--- src/rtl/v810_bus_responder.sv ---
// v810_bus_responder: multi-region V810 external-bus slave with per-region wait states and bus width.
// Build macro BUSRSP_IO_EN: when defined, I/O cycles are served by region IO_RGN instead of locally.
module v810_bus_responder #(
   parameter int RGN_BITS = 1,
   parameter int WS_W     = 4,
   parameter int MA_W     = 12,
   parameter int IO_RGN   = 0
) (
   input  logic                           CLK,
   input  logic                           RESn,
   input  logic                           CE,
   input  logic [31:0]                    A,
   input  logic [3:0]                     BEn,
   input  logic [1:0]                     ST,
   input  logic                           DAn,
   input  logic                           MRQn,
   input  logic                           RW,
   input  logic [31:0]                    D_I,
   output logic [31:0]                    D_O,
   output logic                           READYn,
   output logic                           SZRQn,
   input  logic [(2**RGN_BITS)*WS_W-1:0]  CFG_WS,
   input  logic [(2**RGN_BITS)-1:0]       CFG_DW16,
   output logic [(2**RGN_BITS)-1:0]       MEM_SELn,
   output logic [MA_W-1:0]                MEM_A,
   output logic [3:0]                     MEM_BEn,
   output logic                           MEM_WEn,
   output logic [31:0]                    MEM_DI,
   input  logic [(2**RGN_BITS)*32-1:0]    MEM_DO
);

   localparam int NRGN = 2**RGN_BITS;

   typedef enum logic [1:0] {S_IDLE, S_WAIT, S_RDY} state_t;

   state_t                state_q, state_d;
   logic [WS_W-1:0]       cnt_q, cnt_d;
   logic [RGN_BITS-1:0]   rgn_q, rgn_d;
   logic [MA_W-1:0]       a_q, a_d;
   logic [3:0]            ben_q, ben_d;
   logic                  rw_q, rw_d;
   logic                  dw16_q, dw16_d;
   logic                  mem_q, mem_d;

   logic                  ready_n_q, ready_n_d;
   logic                  szrq_n_q, szrq_n_d;
   logic                  we_n_q, we_n_d;
   logic [NRGN-1:0]       sel_n_q, sel_n_d;
   logic [31:0]           d_o_q, d_o_d;

   logic [RGN_BITS-1:0]   dec_rgn;
   logic                  dec_mem;
   logic [WS_W-1:0]       dec_ws;
   logic                  dec_dw16;
   logic [31:0]           rd_word;
   logic                  unused_sig;

   function automatic logic [31:0] lane_rd(input logic [31:0] w, input logic dw16, input logic a1);
      if (!dw16) return w;
      return a1 ? {w[31:16], w[31:16]} : {w[15:0], w[15:0]};
   endfunction

   function automatic logic [3:0] lane_be(input logic [3:0] be, input logic dw16, input logic a1);
      if (!dw16) return be;
      return a1 ? (be | 4'b0011) : (be | 4'b1100);
   endfunction

`ifdef BUSRSP_IO_EN
   assign dec_rgn    = MRQn ? RGN_BITS'(IO_RGN) : A[31 -: RGN_BITS];
   assign dec_mem    = 1'b1;
   assign unused_sig = ^{ST, A};
`else
   // I/O cycles are answered here with no memory access
   assign dec_rgn    = A[31 -: RGN_BITS];
   assign dec_mem    = ~MRQn;
   assign unused_sig = ^{ST, A, (IO_RGN < NRGN)};
`endif

   always_comb begin
      dec_ws   = '0;
      dec_dw16 = 1'b0;
      for (int r = 0; r < NRGN; r++) begin
         if (dec_rgn == RGN_BITS'(r)) begin
            dec_ws   = CFG_WS[r*WS_W +: WS_W];
            dec_dw16 = CFG_DW16[r];
         end
      end
   end

   always_comb begin
      state_d = state_q;
      cnt_d   = cnt_q;
      rgn_d   = rgn_q;
      a_d     = a_q;
      ben_d   = ben_q;
      rw_d    = rw_q;
      dw16_d  = dw16_q;
      mem_d   = mem_q;
      case (state_q)
         S_IDLE: begin
            if (!DAn) begin
               rgn_d   = dec_rgn;
               a_d     = A[MA_W-1:0];
               ben_d   = BEn;
               rw_d    = RW;
               mem_d   = dec_mem;
               dw16_d  = dec_mem & dec_dw16;
               cnt_d   = dec_mem ? dec_ws : '0;
               state_d = (cnt_d == '0) ? S_RDY : S_WAIT;
            end
         end
         S_WAIT: begin
            // Abort wins over completion, so a dropped strobe never produces READYn
            if (DAn) begin
               state_d = S_IDLE;
               cnt_d   = '0;
            end else if (cnt_q == WS_W'(1)) begin
               state_d = S_RDY;
               cnt_d   = '0;
            end else begin
               cnt_d   = cnt_q - WS_W'(1);
            end
         end
         S_RDY:   state_d = S_IDLE;
         default: state_d = S_IDLE;
      endcase
   end

   always_comb begin
      rd_word = '0;
      for (int r = 0; r < NRGN; r++) begin
         if (rgn_d == RGN_BITS'(r)) rd_word = MEM_DO[r*32 +: 32];
      end
   end

   always_comb begin
      ready_n_d = (state_d != S_RDY);
      szrq_n_d  = !((state_d == S_RDY) && dw16_d);
      we_n_d    = !((state_d == S_RDY) && !rw_d && mem_d);
      d_o_d     = ((state_d == S_RDY) && rw_d && mem_d) ? lane_rd(rd_word, dw16_d, a_d[1]) : '0;
      sel_n_d   = '1;
      if ((state_d != S_IDLE) && mem_d) begin
         for (int r = 0; r < NRGN; r++) begin
            if (rgn_d == RGN_BITS'(r)) sel_n_d[r] = 1'b0;
         end
      end
   end

   // Control and bus strobes: reset asynchronously so a mid-cycle reset drops them at once
   always_ff @(posedge CLK or negedge RESn) begin
      if (!RESn) begin
         state_q   <= S_IDLE;
         cnt_q     <= '0;
         ready_n_q <= 1'b1;
         szrq_n_q  <= 1'b1;
         we_n_q    <= 1'b1;
         sel_n_q   <= '1;
         d_o_q     <= '0;
      end else if (CE) begin
         state_q   <= state_d;
         cnt_q     <= cnt_d;
         ready_n_q <= ready_n_d;
         szrq_n_q  <= szrq_n_d;
         we_n_q    <= we_n_d;
         sel_n_q   <= sel_n_d;
         d_o_q     <= d_o_d;
      end
   end

   // Latched cycle attributes: only meaningful while a strobe is active
   always_ff @(posedge CLK) begin
      if (CE) begin
         rgn_q  <= rgn_d;
         a_q    <= a_d;
         ben_q  <= ben_d;
         rw_q   <= rw_d;
         dw16_q <= dw16_d;
         mem_q  <= mem_d;
      end
   end

   assign D_O      = d_o_q;
   assign READYn   = ready_n_q;
   assign SZRQn    = szrq_n_q;
   assign MEM_SELn = sel_n_q;
   assign MEM_WEn  = we_n_q;
   assign MEM_A    = a_q;
   assign MEM_BEn  = lane_be(ben_q, dw16_q, a_q[1]);
   assign MEM_DI   = D_I;

endmodule
--- config.mk ---
export PLATFORM = ihp-sg13g2
export DESIGN_NAME = v810_bus_responder
export DESIGN_NICKNAME = d
export VERILOG_FILES = /design/src/rtl/v810_bus_responder.sv
export SDC_FILE = /design/constraint.sdc
export NUM_CORES = 1
export LEC_CHECK = 0
export BUFFER_PORTS_ARGS = -buffer_cell sg13g2_buf_1
export CORE_MARGIN = 18
export CORE_UTILIZATION = 47
export CTS_CLUSTER_SIZE = 7
export DETAILED_ROUTE_END_ITERATION = 10
export PLACE_DENSITY = 0.83
export SLEW_MARGIN = 10
export SYNTH_ARGS = -nofsm -noshare
export SYNTH_HDL_FRONTEND = slang
export SYNTH_SLANG_ARGS = --single-unit
--- constraint.sdc ---
create_clock -name CLK -period 1.6 [get_ports CLK]
set_input_delay 0.08 -clock CLK [delete_from_list [all_inputs] [get_ports CLK]]
set_output_delay 0.08 -clock CLK [all_outputs]
set_load 0.005 [all_outputs]
==> flow_metrics.tcl <==
set metrics [dict create \
    cts_buffers 17 \
    ys_ff_latch 63 \
    vias 3061 \
    worstSetupPathType "flip-flop to flip-flop" \
    path_max_fanout 6 \
    maxSlewHeadroom_pct 84.4 \
    cp_top_family "multiplexers" \
    drc_errors 0 \
    ant_nets 0 \
    yosysTopAreaCellShare_pct 46.2 \
    seq_power_share_pct 52.2 \
    routed.top_layer "Metal4" \
    dieArea_um2 24100 \
    start_kind "flip-flop" \
    r2r.worst_path.cells 6 \
    die_w_um 155 \
    cts.sinks 63 \
    outcome "finished with violations" \
    finalMaxSlewViolations 0 \
    violations "max-fanout violations" \
    cp.buffers_inverters 1 \
    power.internal_mw 3.94 \
    portBuffers 149 \
    synth_top_area_cell "dfrbpq_1" \
    syn_inst 360 \
    netlist_area_um2 6680 \
    r2r-end "D_O[3]" \
    yosysMostFrequentCell "mux2_1" \
    antenna_found_initial 0 \
    hold_class "input port to flip-flop" \
    fin_crit_ns 1.47 \
    dr_wl_metal4_um 148 \
    p_sw_mw 1.04 \
    diodes 0 \
    synthSimpleGateAreaFrac_pct 10.8 \
    crit_path_end_kind "flip-flop" \
    drive_gt1_share_pct 5.87 \
    pwr-share-clk_pct 23.6 \
    rsz0062_at_grt "no" \
    wl_metal3_mm 6.53 \
    crit_slowest_cell "mux2_1" \
    viasPerCell 5.62 \
    drv_fanout 1 \
    wl_per_cell_um 28.4 \
    initial_core_util_pct 48.1 \
    grt_pass1_wl_mm 23.6 \
    metal2_length_mm 8.82 \
    path_clk_slew_ns 0.03 \
    synthTopCellsByArea "dfrbpq_1 46%, mux2_1 24%, a21o_1 6.5%, nor2b_1 4.6%, buf_1 4.3%" \
    overflow 0 \
    hp-start "A[31]" \
    num_rows 31 \
    total_power_mw 4.98 \
    fmax_ghz 0.680 \
    grt_max_degree 17 \
    synthTopCellsByCount "87 x mux2_1, 63 x dfrbpq_1, 40 x buf_1" \
    reg2reg_from "state_q[1]" \
    drtIter0Drc 141 \
    synth-compound-area-share_pct 10.8 \
    path_cells "nor3_2, mux2_1, buf_2, mux2_1, mux2_1, a21o_1" \
    hold_end "rgn_q" \
    cp.arrival_ns 1.68 \
    area_growth_pct 25.7 \
    cpPeakStageDelay_ns 0.31 \
    clk_latency_ns 0.32 \
    avgSynthCellArea_um2 18.6 \
    maxCapViolCount 0 \
    h-tree-depth 4 \
    first_global_vias 3319 \
    cts_buffer_depth 2 \
    grt_usage_pct 8.81 \
    skew_ns 0.00391 \
    synth_warnings 1 \
    coreArea_um2 13900 \
    period_share_pct 91.9 \
    pre_cts_ws_ns 0.126 \
    cp.required_ns 1.81 \
    synthMuxAreaShare_pct 23.6 \
    die_h_um 155 \
    synth-xor-area-share_pct 0 \
    cts_setup_buffers 0 \
    holdPathStages 2 \
    cellPowerDensity_nw_per_um2 593 \
    cpMostUsedCell "mux2_1" \
    yosysSeqAreaShare_pct 46.2 \
    peakVddDrop_mv 8.36 \
    routed_wirelength_mm 15.5 \
    p_leak_nw 404 \
    synth_comb_area_leader "multiplexers" \
    gp_congestion 0.538 \
    nFillCells 692 \
    ios 235 \
    p_comb_share_pct 24.2 \
    hpwlAfterDp_mm 12.4 \
    swShare_pct 20.9 \
    firstDrtPassIters 4 \
    synth_top_flop_cell "dfrbpq_1" \
    taps 0 \
    worst_slew_pin_slew_ns 0.390 \
    r2r_slack_ns 0.13 \
    fin_setup_tns_ns 0 \
    cts_tree "done" \
    setup_slack_ns 0.129 \
    timing_hold_violations_final 0 \
    finalSetupViolations 0 \
    synth_cell_type_count 25 \
    cts_root_buffer "buf_4" \
    fin_nets 696 \
]
==> state kept, by name, summed over array words and instances (netlist names) <==
register  cells
D_O          32
MEM_A        12
ben_q         4
cnt_q         4
MEM_SELn      2
state_q       2
MEM_WEn       1
READYn        1
SZRQn         1
dw16_q        1
mem_q         1
rgn_q         1
rw_q          1
==> stage by stage <==
stage	std cells	hold slack, ns	instance area [µm²]	utilization [%]
floorplan	379	0.161	6820	-
global placement	508	0.160	7690	55.4
detailed placement	508	0.160	7690	55.4
CTS	545	0.0412	8400	60.5
global route	545	0.0438	8400	60.5
finish	545	0.0535	8400	60.5
==> power groups by stage <==
stage | combinational (mW) | clock [mW] | sequential [mW]
after CTS | 1.20 | 1.20 | 2.60
after detailed placement | 1.16 | 0 | 2.62
final | 1.20 | 1.18 | 2.60
after floorplan | 0.890 | 0 | 2.59
after global placement | 1.13 | 0 | 2.60
after global routing | 1.31 | 1.28 | 2.62
==> cells by family (layout without fill, tap and decap cells) <==
group           Yosys count  count (layout)
mux                      87              87
buf+inv                  63             229
flops                    63              63
compound gates           65              65
simple gates             81              81
other cells               1              20
==> worst max-delay path by stage <==
stage          cells past startpoint  startpoint  slack, ns  endpoint
2_1_floorplan                      7  state_q[0]       0.39   D_O[24]
3_3_place_gp                       6  state_q[1]       0.16   D_O[26]
3_5_place_dp                       6  state_q[1]       0.13    D_O[3]
4_1_cts                            6  state_q[1]       0.12    D_O[3]
5_1_grt                            8  state_q[0]      0.008    D_O[7]
6_report                           6  state_q[1]       0.13    D_O[3]
==> layout make-up <==
| type | count | area, µm² | area share, % |
|---|---|---|---|
| tie | 20 | 145 | 1.73 |
| inverter | 10 | 54.4 | 0.648 |
| timing repair buffer | 201 | 1690 | 20.1 |
| multi-input combinational | 233 | 3020 | 36.0 |
| sequential | 63 | 3090 | 36.7 |
| clock buffer | 17 | 392 | 4.67 |
| clock inverter | 1 | 5.44 | 0.0648 |
==> layout by cell type, fill, tap and decap left out <==
master	count
tiehi	20
mux2_1	87
or4_1	1
nand3_1	3
dlygate4sd3_1	19
buf_4	2
or2_1	2
a221oi_1	1
nor3_2	1
nor2b_1	34
nor4_1	1
buf_2	11
a21oi_1	9
a22oi_1	2
nor2_1	8
dfrbpq_1	63
buf_1	168
nand2_1	13
nor3_1	2
o21ai_1	19
and4_1	1
buf_8	18
nand4_1	4
a21o_1	34
nand2b_1	10
inv_1	11
and2_1	1
==> metal layers <==
metal,vias up,global-route usage [%]
Metal5,-,0
Metal4,0,0.0382
Metal3,35,13.1
Metal2,1413,23.3
Metal1,1613,-
==> repair_timing <==
action | CTS | global route
hold endpoints to repair | 21 | 0
hold buffers | 19 | 0
endpoints found under the setup margin | 0 | 0
resized for setup | 0 | 0
Power figures use the tool's default switching activity.
